==> src/rtl/ifetch_buf.sv <==
// ifetch_buf: sequential instruction fetcher with a small in-order buffer.
// The pc walks memory one word per cycle while there is room. Decode sees
// the oldest buffered entry through a valid/ready handshake. A redirect
// flushes the buffer and restarts fetch at a new word-aligned address.
module ifetch_buf #(
  parameter logic [31:0] RESET_PC = 32'h0000_0000,
  parameter int          DEPTH    = 2
) (
  input  logic        clk,
  input  logic        rst_n,
  input  logic        fetch_en,
  input  logic        redirect,
  input  logic [31:0] redirect_pc,
  output logic [31:0] imem_addr,
  input  logic [31:0] imem_data,
  output logic        out_valid,
  input  logic        out_ready,
  output logic [31:0] out_pc,
  output logic [31:0] out_instr,
  output logic        redirect_misaligned
);

  localparam int PTR_W = $clog2(DEPTH);
  localparam int CNT_W = PTR_W + 1;
  localparam logic [CNT_W-1:0] DEPTH_CNT = CNT_W'(DEPTH);

  logic [31:0]      pc;
  logic [31:0]      pc_mem    [DEPTH];
  logic [31:0]      instr_mem [DEPTH];
  logic [PTR_W-1:0] wr_ptr;
  logic [PTR_W-1:0] rd_ptr;
  logic [CNT_W-1:0] count;
  logic             push;
  logic             pop;

  // Memory is read combinationally at the word-aligned pc; a full buffer can
  // still accept a push when the head retires in the same cycle. Head outputs
  // are forced to zero when empty so nothing stale leaks out after a flush.
  always_comb begin
    imem_addr = {pc[31:2], 2'b00};
    out_valid = (count != '0);
    pop       = out_valid && out_ready;
    push      = fetch_en && !redirect && ((count < DEPTH_CNT) || pop);
    out_pc    = out_valid ? pc_mem[rd_ptr]    : '0;
    out_instr = out_valid ? instr_mem[rd_ptr] : '0;
  end

  // Storage is not reset; it is only observed through the count-gated outputs.
  always_ff @(posedge clk) begin
    if (push) begin
      pc_mem[wr_ptr]    <= pc;
      instr_mem[wr_ptr] <= imem_data;
    end
  end

  // Control state: redirect wins over everything, otherwise push/pop move the
  // pointers and the count, and every push advances pc by one word.
  always_ff @(posedge clk or negedge rst_n) begin
    if (!rst_n) begin
      pc                  <= {RESET_PC[31:2], 2'b00};
      wr_ptr              <= '0;
      rd_ptr              <= '0;
      count               <= '0;
      redirect_misaligned <= 1'b0;
    end else begin
      redirect_misaligned <= redirect && (redirect_pc[1:0] != 2'b00);
      if (redirect) begin
        pc     <= {redirect_pc[31:2], 2'b00};
        wr_ptr <= '0;
        rd_ptr <= '0;
        count  <= '0;
      end else begin
        if (push) begin
          pc     <= pc + 32'd4;
          wr_ptr <= wr_ptr + 1'b1;
        end
        if (pop) begin
          rd_ptr <= rd_ptr + 1'b1;
        end
        case ({push, pop})
          2'b10:   count <= count + 1'b1;
          2'b01:   count <= count - 1'b1;
          default: count <= count;
        endcase
      end
    end
  end

endmodule

==> config.mk <==
export PLATFORM = asap7
export DESIGN_NAME = ifetch_buf
export DESIGN_NICKNAME = d
export VERILOG_FILES = /design/src/rtl/ifetch_buf.sv
export SDC_FILE = /design/constraint.sdc
export NUM_CORES = 1
export LEC_CHECK = 0
export BUFFER_PORTS_ARGS = -buffer_cell BUFx2_ASAP7_75t_R
export CAP_MARGIN = 15
export CORE_AREA = 1.5 1.5 18.2 13.4
export CORNER = BC
export CTS_CLUSTER_DIAMETER = 5
export CTS_CLUSTER_SIZE = 10
export DETAILED_ROUTE_END_ITERATION = 7
export DIE_AREA = 0 0 19.7 14.9
export PLACE_DENSITY = 0.91
export SETUP_SLACK_MARGIN = 30.0
export SKIP_CTS_REPAIR_TIMING = 1
export SLEW_MARGIN = 15
export SYNTH_ARGS = -nofsm -noshare
export SYNTH_HDL_FRONTEND = slang
export SYNTH_SLANG_ARGS = --single-unit
export TNS_END_PERCENT = 100
==> constraint.sdc <==
# times in ps, capacitances in fF
create_clock -name clk -period 573 [get_ports clk]
set_clock_uncertainty 20 [all_clocks]
set_input_delay 28.65 -clock clk [delete_from_list [all_inputs] [get_ports clk]]
set_output_delay 28.65 -clock clk [all_outputs]
set_load 3 [all_outputs]
Yosys cells after proc, flatten, opt, wreduce, memory -nomap -nowiden
Memory sizes are Yosys's and may differ from the RTL's.
Index checks and enable logic that the tools add are counted.
W data, S select, Z words.
{"block": "classes", "addsub": 5, "n_lt_le_gt_ge": 1, "eq_ne": 2, "n_mux": 12, "reduce_logical": 11}
{"cell": "$mux W32", "n": 4}
{"cell": "$add A32 B3 Y32 const B", "n": 1}
{"cell": "$reduce_bool A2 Y1", "n": 4}
{"cell": "$mux W1", "n": 6}
{"cell": "$logic_and A1 B1 Y1", "n": 4}
{"cell": "$pmux W2 S2", "n": 1}
{"cell": "$reduce_bool A3 Y1", "n": 1}
{"cell": "$add A1 B1 Y1 const B", "n": 2}
{"cell": "$add A2 B1 Y2 const B", "n": 1}
{"cell": "$eq A2 B1 Y1 const B", "n": 1}
{"cell": "$eq A2 B2 Y1 const B", "n": 1}
{"cell": "$lt A2 B2 Y1 const B", "n": 1}
{"cell": "$mux W2", "n": 1}
{"cell": "$sub A2 B1 Y2 const B", "n": 1}
{"cell": "$logic_not A1 Y1", "n": 1}
{"cell": "$logic_or A1 B1 Y1", "n": 1}
{"block": "totals", "ff_bits": 37, "ramBits": 128, "in_bits": 69, "output_inout_bits": 98, "word_cells": 38, "n_memories": 2}
{"memory": "instr_mem", "words": 2, "width": 32, "rd": 1, "rd_clocked_by_memory_dff": 0, "write_ports": 1, "line_no": "29", "text": "logic [31:0] instr_mem [DEPTH];"}
{"memory": "pc_mem", "words": 2, "width": 32, "rd": 1, "rd_clocked_by_memory_dff": 0, "write_ports": 1, "line_no": "28", "text": "logic [31:0] pc_mem [DEPTH];"}

Longest topological paths before layout
Gate-level depths: netlist of run 1.
{"block": "depth", "depth_word": 7, "depth_mapped": 7, "ltp_nobuf": 4}

Worst setup path before layout of run 1
Ideal clock, no wire load.
{"block": "synth_path", "kind": "register -> register", "from": "register pc[2]", "to": "register pc[31]", "setup_ps": 5.7, "arrival_ps": 197.7, "t_required_ps": 547.3, "path_slack_ps": 349.7, "stages_incl_launch_ff": 7, "path_buffers": 2, "period_less_slack_ps": 223.3, "path_cell_list": "DFFASRHQNx1 > OR4x1 > BUFx3 > OR2x2 > BUFx3 > OR5x1 > OA221x2"}
{"block": "synth_between", "elab_chain_cells": 3}
{"item": "from (decl)", "line_no": "27", "text": "logic [31:0] pc;"}
{"item": "from (signal assigned)", "line_no": "60", "text": "pc <= {RESET_PC[31:2], 2'b00};"}
{"item": "from (signal assigned)", "line_no": "68", "text": "pc <= {redirect_pc[31:2], 2'b00};"}
{"item": "from (signal assigned)", "line_no": "74", "text": "pc <= pc + 32'd4;"}
{"item": "$add A32 B3 Y32", "line_no": "74"}
{"item": "$mux W32", "line_no": "73", "text": "if (push) begin"}
{"item": "$mux W32", "line_no": "67", "text": "if (redirect) begin"}
No other way between the ends. The select of a mux whose other input is x is not followed.
A chain may end at the register's enable or synchronous reset.

Final worst setup path of run 1
{"block": "layout_path", "from": "register count[1]", "to": "memory instr_mem[0][27]"}
{"block": "layout_between", "elab_chain_cells": 6, "elab_cells_between_ends": 7, "cone_classes": "order compare (1); mux (2); reduce/logical (4)"}
{"item": "from (decl)", "line_no": "32", "text": "logic [CNT_W-1:0] count;"}
{"item": "from (signal assigned)", "line_no": "81", "text": "2'b10: count <= count + 1'b1;"}
{"item": "from (signal assigned)", "line_no": "82", "text": "2'b01: count <= count - 1'b1;"}
{"item": "from (signal assigned)", "line_no": "83", "text": "default: count <= count;"}
{"item": "parallel branches: the longest is 2 deep, another holds $lt A2 B2 Y1"}
{"item": "$logic_or A1 B1 Y1 (*)", "line_no": "43", "text": "push = fetch_en && !redirect && ((count < DEPTH_CNT) || pop);"}
{"item": "$logic_and A1 B1 Y1 (*)", "line_no": "43"}
{"item": "$mux W1 (*)", "line_no": "50", "text": "if (push) begin"}
{"item": "$mux W1 (not written as such) (*)", "line_no": "52", "text": "instr_mem[wr_ptr] <= imem_data;"}
{"item": "to (decl)", "line_no": "29"}
Mark *: on every way between the ends.

==> results.toml, run 1 <==
[run_status]
outcome = "finished, violations left"
violations = "hold timing, slew limit"

[timing]
finalMaxSlewViolations = 107
finalWorstSetupSlack_ps = 90.3
max_freq_mhz = 2070
setup_tns_ps = 0
worst_pin_slew_ps = 563
setup_violations = 0
rsz0062_at_grt = "false"
worst_hold_slack_ps = -28.2
hold_viol = 19
layout_worst_path_cycle_share_pct = 84.2
fin_crit_ps = 483
slew_headroom_pct = -76.0

[logic_synthesis]
ys_seq_area_share_pct = 43.0
synth_xor_area_share_pct = 1.39
synth-seq-cells = 159
synthSimpleGateAreaFrac_pct = 21.8
synth_cell_types = 30
synth-compound-area-share_pct = 24.8
synth_comb_area_leader = "compound AO/OA/AOI/OAI gates"
synthesis.area_um2 = 115
synth_fa_ha_area_share_pct = 0
synth.avg_cell_area_um2 = 0.131
yosysWarnings = 1
netlist_instances = 880

[power_and_ir_drop]
powerDensity_nw_per_um2 = 10100
leakage_nw = 85.6
max-vdd-ir-drop_mv = 7.87

[clock_network]
cts.root.buffer_cell = "BUFx4"
cts_max_level = 4
clock-sinks = 159
clk_latency_ps = 63
tritoncts = "built"
clockBufferDepth = 2
cts_buffers = 17
clk_pin_slew_ps = 14

[final_layout]
multi_input_area_um2 = 55.3
syn_to_final_growth_pct = 29.0
nNetsFinal = 1321
diodes = 0
final_common_cell = "BUFx2"
layout_common_cells = "BUFx2, NAND2x1, DFFHQNx1"
fillers = 824
drive_gt1_share_pct = 53.4
seqCellArea_um2 = 49.4

[critical_path]
path_max_fanout = 124
crit_path_start_kind = "flip-flop"
arrival_ps = 516
r2r-start = "count[1]$_DFFE_PN0P_"
startpoint = "count[1]$_DFFE_PN0P_"
reg2reg_depth = 5
critical_path_required_ps = 607
cp-end-kind = "flip-flop"
worstSetupPathType = "reg -> reg"

[floorplanning]
die_height_um = 14.9
die_x_um = 19.7
rows = 43
coreArea_um2 = 194
start_util_pct = 59.4
io_pins = 167
design.die.area_um2 = 294

[detailed_routing]
vias = 9472
wl_per_cell_um = 2.02
viasPerCell = 7.01
remaining_drc_errors = 0
routed_wl_um = 2720
drt-initial-drc-count = 204
drtAntennaViolNets = 0
dr.pass1.iters = 4

[global_routing]
grt_use_total_pct = 9.62
grt_overflow = 0
grt_pass1_wl_um = 3700
grt_pass1_vias = 7440
grt_start_max_net_pins = 125

[placed_design]
dp_hpwl_um = 1650
port_buffers = 162
finalWeightedCongestion = 0.580
pre_cts_slack_ps = 240

[worst_hold_path]
hp-start = "redirect_pc[0]"
whs_path_depth = 3
min_path_type = "in -> reg"

[run]
cap_violations = 0
[area by class of cell]
class | instances | area share, %
Sequential cell | 159 | 33.3
Multi-Input combinational cell | 540 | 37.3
Tie cell | 39 | 1.15
Inverter | 103 | 3.04
Timing Repair Buffer | 392 | 19.4
Clock inverter | 11 | 1.16
Clock buffer | 21 | 3.02
Tap cell | 86 | 1.69
[final timing paths]
check,endpoint,slack (ps)
worst min-delay path,redirect_misaligned$_DFF_PN0_,-28
worst min register to register,instr_mem[1][20]$_DFFE_PP_,25
worst max register to register,instr_mem[0][27]$_DFFE_PP_,90
max in group asynchronous,pc[27]$_DFFE_PN0P_,491
worst max-delay path,instr_mem[0][27]$_DFFE_PP_,90
min in group asynchronous,redirect_misaligned$_DFF_PN0_,8
[flip-flops by register name (all words and copies together), names as in the netlist]
signal and flops:
instr_mem 64, pc_mem 60, pc 30, count 2, rd_ptr 1, redirect_misaligned 1, wr_ptr 1
[stage by stage]
step	utilization, %	cells	instance area, um^2	hold WS (ps)	power [W]
finish	76.6	1351	148	-28.2	0.00149
global placement	64.9	1093	126	21.0	0.00102
CTS	68.1	1125	132	-45.3	0.00143
floorplan	-	917	117	-8.25	0.000950
detailed placement	64.9	1093	126	21.2	0.00102
global route	76.6	1351	148	-31.1	0.00152
[routing by layer]
layer / GRT usage [%] / up-vias / wire [um]
M1: - / 3611 / -
M4: 4.89 / 127 / 397
M2: 22.5 / 4941 / 908
M5: 3.37 / 0 / 110
M6: 0 / 0 / 0
M7: 0 / - / 0
M3: 16.8 / 793 / 1310
[where the power goes]
part / internal, W / total, W / switching, W
sequential: 0.000567 / 0.000634 / 0.0000668
combinational: 0.000244 / 0.000440 / 0.000196
clock: 0.000234 / 0.000418 / 0.000184
total: 0.00104 / 0.00149 / 0.000447
[kinds of logic after synthesis]
kind of cell	Yosys count
and+or+nand+nor	278
xor gates and xnor gates	10
DFF	159
buffers and inverters	179
other	2
AOI/OAI and AO/OA	252
[critical path, cell delays in order, from the launching register on]
cell	delay, ps
DFFASRHQNx1	64
OAI21x1	49
OR3x4	69
NAND2x1	56
OA21x2	22
BUFx2	15
[Yosys cell counts, drive strengths merged]
cell | number | area share (%)
AND2 | 51 | 3.9
AND3 | 5 | 0.38
AO21 | 46 | 3.5
AO211 | 1 | 0.20
AO22 | 5 | 0.57
AO31 | 7 | 1.4
AOI21 | 2 | 0.20
AOI211 | 1 | 0.15
BUF | 76 | 5.1
DFFASRHQN | 35 | 12
DFFHQN | 124 | 31
INV | 103 | 3.9
NAND2 | 158 | 12
NOR2 | 4 | 0.30
NOR3 | 4 | 0.56
OA21 | 99 | 8.8
OA211 | 67 | 6.8
OA221 | 1 | 0.20
OA31 | 6 | 1.1
OAI21 | 13 | 1.3
OAI22 | 4 | 0.51
OR2 | 8 | 0.61
OR3 | 18 | 1.4
OR4 | 26 | 2.3
OR5 | 4 | 0.41
TIEHI | 1 | 0.038
TIELO | 1 | 0.038
XNOR2 | 10 | 1.4
Note: power is estimated with default switching activity, not from simulation.
==> inputs of run 2 (changes only) <==
CORE_AREA = 1.5 1.5 18.6 13.7   (was 1.5 1.5 18.2 13.4)
DIE_AREA = 0 0 20.1 15.2   (was 0 0 19.7 14.9)
PLACE_DENSITY = 0.88   (was 0.91)
clock period = 475 ps   (was 573 ps; I/O delays follow)
==> run 2 against run 1 <==
- the run ends with hold timing unresolved
- count of clock-buffer cells in the layout rose by 1
- clock power rose by 34%
- combinational power rose by 19%
- hold slack got worse by 4.6 ps
- via count fell by 2.4%
- critical path depth rose by 1
- sequential cell count did not move
- global-route usage fell by 0.12 points
- final cell count rose by 0.22%
- power rose by 24%
- die area rose by 4.1%
- critical endpoint is now instr_mem[0][12]$_DFFE_PP_
==> results.toml, run 2 (synthesis results as in run 1) <==
[floorplanning]
rows = 44
io_pins = 167
start_util_pct = 56.8
coreArea_um2 = 203
die_x_um = 20.1
die_height_um = 15.2
design.die.area_um2 = 306

[final_layout]
largest_register = "instr_mem"
diodes = 0
largestRegisters = "instr_mem (64), pc_mem (60), pc (30)"
drive_gt1_share_pct = 53.5
layout_common_cells = "BUFx2, NAND2x1, DFFHQNx1"
final_common_cell = "BUFx2"
design_area_um2 = 150
syn_to_final_growth_pct = 30.0
nNetsFinal = 1323
largest_reg_flops = 64

[detailed_routing]
drt-initial-drc-count = 255
remaining_drc_errors = 0
routed_wl_um = 2630
dr.pass1.iters = 4
viasPerCell = 6.83
vias = 9246
wl_per_cell_um = 1.95
drtAntennaViolNets = 0

[power_and_ir_drop]
p_sw_share_pct = 29.0
max-vdd-ir-drop_mv = 3.57
seqPwrFrac_pct = 41.3
combPwrFrac_pct = 28.4
total_power_w = 0.00185
powerDensity_nw_per_um2 = 12400
clkPwrFrac_pct = 30.3
p_sw_w = 0.000536
leakage_nw = 86.8
intPower_w = 0.00131

[placed_design]
dp_hpwl_um = 1680
finalWeightedCongestion = 0.577
placed_cell_area_um2 = 126
port_buffers = 162

[critical_path]
path_max_fanout = 65
arrival_ps = 381
worstSetupPathType = "reg -> reg"
critical_path_required_ps = 508
cp-end-kind = "flip-flop"
crit_path_start_kind = "flip-flop"

[clock_network]
clock-sinks = 159
clockBufferDepth = 2
cts_buffers = 17
clk_latency_ps = 63
cts_max_level = 4
tritoncts = "built"
cts.root.buffer_cell = "BUFx4"
clk_pin_slew_ps = 13

[timing]
slew_headroom_pct = 23.0
worst_pin_slew_ps = 246
worst_hold_slack_ps = -32.8
setup_tns_ps = 0
rsz0062_at_grt = "false"
max_freq_mhz = 2880
finalMaxSlewViolations = 0
fin_crit_ps = 347
layout_worst_path_cycle_share_pct = 73.1
setup_violations = 0
hold_viol = 44

[global_routing]
grt_overflow = 0
grt_use_total_pct = 9.51
grt_start_max_net_pins = 127
grt_pass1_wl_um = 3770
grt_pass1_vias = 7530

[run_status]
outcome = "finished, violations left"
violations = "hold timing"

[worst_hold_path]
min_path_type = "in -> reg"

[run]
cap_violations = 0
## run 2: cell count changes in the layout (fill, tap and decap cells not counted), moves of 2 or more
cell	change
BUFx4f	-2
CKINVDCx5p33	+2
BUFx6f	+2
BUFx24	+2
INVx6	-2
INVx3	-2
## run 2: layout make-up
class	instances	area [um^2]
clock buffers	22	5.35
clock inverters	9	1.74
fillers	973	53.1
inverters	103	4.51
multi-input cells	540	55.3
flip-flops and latches	159	49.4
well taps	88	2.57
tie cells	39	1.71
repair buffers	394	29.0
## run 2: path summary, 6_finish.rpt
| path | slack (ps) | cells past startpoint | end | start |
|---|---|---|---|---|
| hold / removal | -33 | 3 | redirect_misaligned$_DFF_PN0_ | redirect_pc[0] |
| setup / recovery | 128 | 6 | instr_mem[0][12]$_DFFE_PP_ | count[1]$_DFFE_PN0P_ |
| setup reg to reg | 128 | 6 | instr_mem[0][12]$_DFFE_PP_ | count[1]$_DFFE_PN0P_ |
| min in group asynchronous | 3 | 5 | redirect_misaligned$_DFF_PN0_ | rst_n |
| hold reg to reg | 25 | 2 | instr_mem[1][21]$_DFFE_PP_ | instr_mem[1][21]$_DFFE_PP_ |
| max in group asynchronous | 398 | 5 | pc[27]$_DFFE_PN0P_ | rst_n |
## run 2: layer usage
metal,vias to the layer above,wire [um],global-route usage [%]
M1,3614,-,-
M2,4827,948,22.5
M3,703,1220,16.9
M4,102,360,4.02
M5,0,100,3.42
M6,0,0,0
M7,-,0,0
## run 2: power groups by stage
stage / Sequential, W / Clock (W) / Combinational [W]
detailed placement: 0.000776 / 0 / 0.000457
CTS: 0.000763 / 0.000561 / 0.000460
floorplan: 0.000763 / 0 / 0.000383
finish: 0.000764 / 0.000560 / 0.000525
global placement: 0.000775 / 0 / 0.000452
global route: 0.000770 / 0.000575 / 0.000550
## run 2: through the flow
| step | util (%) | setup slack, ps | hold WS (ps) | cells |
|---|---|---|---|---|
| 2_1_floorplan | - | 252 | -13.2 | 917 |
| 3_3_place_gp | 62.2 | 165 | 16.1 | 1097 |
| 3_5_place_dp | 62.2 | 158 | 16.6 | 1097 |
| 4_1_cts | 65.7 | 128 | -49.5 | 1128 |
| 5_1_grt | 73.8 | 116 | -35.3 | 1354 |
| 6_report | 73.8 | 128 | -32.8 | 1354 |
## run 2: critical path: stages (launching register included)
cell and delay [ps]:
DFFASRHQNx1 64, OAI21x1 51, OR3x4 84, BUFx6f 44
NAND2x1 14, OA21x2 17, BUFx2 12
==> inputs of run 3 (changes only) <==
clock period = 340 ps   (was 475 ps; I/O delays follow)
==> run 3 against run 2 <==
- the flow still finishes with violations (hold timing)
- via count up 3.6%
- die area unchanged
- non-clock buffer count increased by 15
- final cell count up 1.1%
- utilization decreased by 0.14 points
- sequential share of layout area increased by 0.065 points
- hold slack worse by 7.2 ps
- critical path type is now reg -> out
==> results.toml, run 3 (synthesis results as in run 1) <==
[global_routing]
grt_use_total_pct = 9.74
grt_pass1_vias = 7678
grt_pass1_wl_um = 3860
grt_overflow = 0
grt_start_max_net_pins = 67

[floorplanning]
rows = 44
io_pins = 167
design.die.area_um2 = 306
die_height_um = 15.2
start_util_pct = 56.8
coreArea_um2 = 203
die_x_um = 20.1

[run_status]
outcome = "finished, violations left"
violations = "hold timing"

[critical_path]
crit_chain = "BUFx6f > NAND2x1 > OA211x2 > BUFx2"
critPathTopFamily = "flip-flops"
critical_path_required_ps = 303
path_max_fanout = 66
critPathMaxStageDelay_ps = 54
worstSetupPathType = "reg -> out"
cp-end-kind = "output port"
cp_num_buf_inv = 2
slowest_stage = "DFFASRHQNx1"
arrival_ps = 256
crit_path_start_kind = "flip-flop"

[timing]
hold_viol = 74
worst_pin_slew_ps = 148
max_freq_mhz = 3420
fin_crit_ps = 293
layout_worst_path_cycle_share_pct = 86.1
finalMaxSlewViolations = 0
slew_headroom_pct = 53.7
rsz0062_at_grt = "false"
setup_tns_ps = 0
worst_hold_slack_ps = -40.0
setup_violations = 0

[detailed_routing]
routed_wl_um = 2810
drtAntennaViolNets = 0
remaining_drc_errors = 0
wl_per_cell_um = 2.06
vias = 9581
drt-initial-drc-count = 212
dr.pass1.iters = 4
viasPerCell = 7.00

[final_layout]
largest_reg_flops = 64
nNetsFinal = 1338
largestRegisters = "instr_mem (64), pc_mem (60), pc (30)"
largest_register = "instr_mem"
drive_gt1_share_pct = 54.1
final_common_cell = "BUFx2"
layoutNonFillerInstCount = 1369
diodes = 0
fillers = 912
syn_to_final_growth_pct = 29.8
layout_common_cells = "BUFx2, NAND2x1, DFFHQNx1"

[placed_design]
port_buffers = 162
dp_cells = 1109
finalWeightedCongestion = 0.570
dp_hpwl_um = 1770

[clock_network]
cts_max_level = 4
clock-sinks = 159
clk_latency_ps = 63
tritoncts = "built"
clockBufferDepth = 2
cts_buffers = 17
clk_pin_slew_ps = 14
cts.root.buffer_cell = "BUFx4"

[worst_hold_path]
min_path_type = "in -> reg"

[run]
cap_violations = 0

[power_and_ir_drop]
powerDensity_nw_per_um2 = 16600
max-vdd-ir-drop_mv = 5.47
leakage_nw = 87.5
run 3: changes by cell type in the layout (fill, tap and decap cells not counted):
cell          previous run  this run
BUFx3                    2        10
BUFx4f                   0         1
BUFx12                   1         2
BUFx4                    1         2
NAND2x2                  0         1
INVx3                    2         4
CKINVDCx5p33             4         0
BUFx2                  388       393
BUFx6f                   4         8
NAND2x1                158       157
BUFx24                   4         1
run 3: stage by stage:
| stage | hold slack (ps) | setup slack (ps) | util [%] | area, um^2 | total power, W |
|---|---|---|---|---|---|
| after CTS | -56.2 | 30.6 | 65.4 | 133 | 0.00239 |
| after floorplan | -19.9 | 117 | - | 117 | 0.00160 |
| after global routing | -42.6 | 36.7 | 73.7 | 149 | 0.00255 |
| after detailed placement | 9.66 | 77.2 | 62.8 | 127 | 0.00173 |
| final | -40.0 | 47.3 | 73.7 | 149 | 0.00248 |
| after global placement | 9.45 | 81.6 | 62.8 | 127 | 0.00172 |
run 3: worst paths after layout:
check	from	endpoint	slack, ps	depth (start not counted)
max	rd_ptr$_DFFE_PN0P_	out_pc[16]	47	4
min	redirect_pc[0]	redirect_misaligned$_DFF_PN0_	-40	3
max reg2reg	count[1]$_DFFE_PN0P_	instr_mem[0][9]$_DFFE_PP_	60	6
min reg2reg	instr_mem[1][0]$_DFFE_PP_	instr_mem[1][0]$_DFFE_PP_	25	2
max in group asynchronous	rst_n	pc[25]$_DFFE_PN0P_	266	5
min in group asynchronous	rst_n	redirect_misaligned$_DFF_PN0_	-3	5
run 3: worst reg2reg max path: stages, from the launching register on:
cell         delay (ps)
DFFASRHQNx1          67
OAI21x1              14
OR3x4                57
BUFx6f               70
NAND2x1              15
OA21x2               17
BUFx2                12
run 3: area by class of cell:
cell class | count | area, um^2 | area share, %
clock inverter | 7 | 0.598 | 0.400
tap | 88 | 2.57 | 1.72
tie | 39 | 1.71 | 1.14
multi-input combinational | 540 | 55.3 | 37.1
sequential | 159 | 49.4 | 33.1
inverter | 103 | 4.51 | 3.02
clock buffer | 24 | 4.64 | 3.10
timing repair buffer | 409 | 30.5 | 20.5
run 3: where the power goes:
part           switching [W]  leakage [nW]  internal [W]
Sequential          0.000112          22.5      0.000956
Clock               0.000283          4.81      0.000390
Combinational       0.000337          60.2      0.000406
run 3: per-layer routing:
layer  GRT usage (%)  vias up  wire [um]  part of all wire (%)
M1                 -     3644          -                     -
M2              23.5     5073        999                    36
M3              17.1      756       1320                    47
M4              4.14      108        400                    14
M5              3.17        0         94                   3.3
M6                 0        0          0                     0
M7                 0        -          0                     0
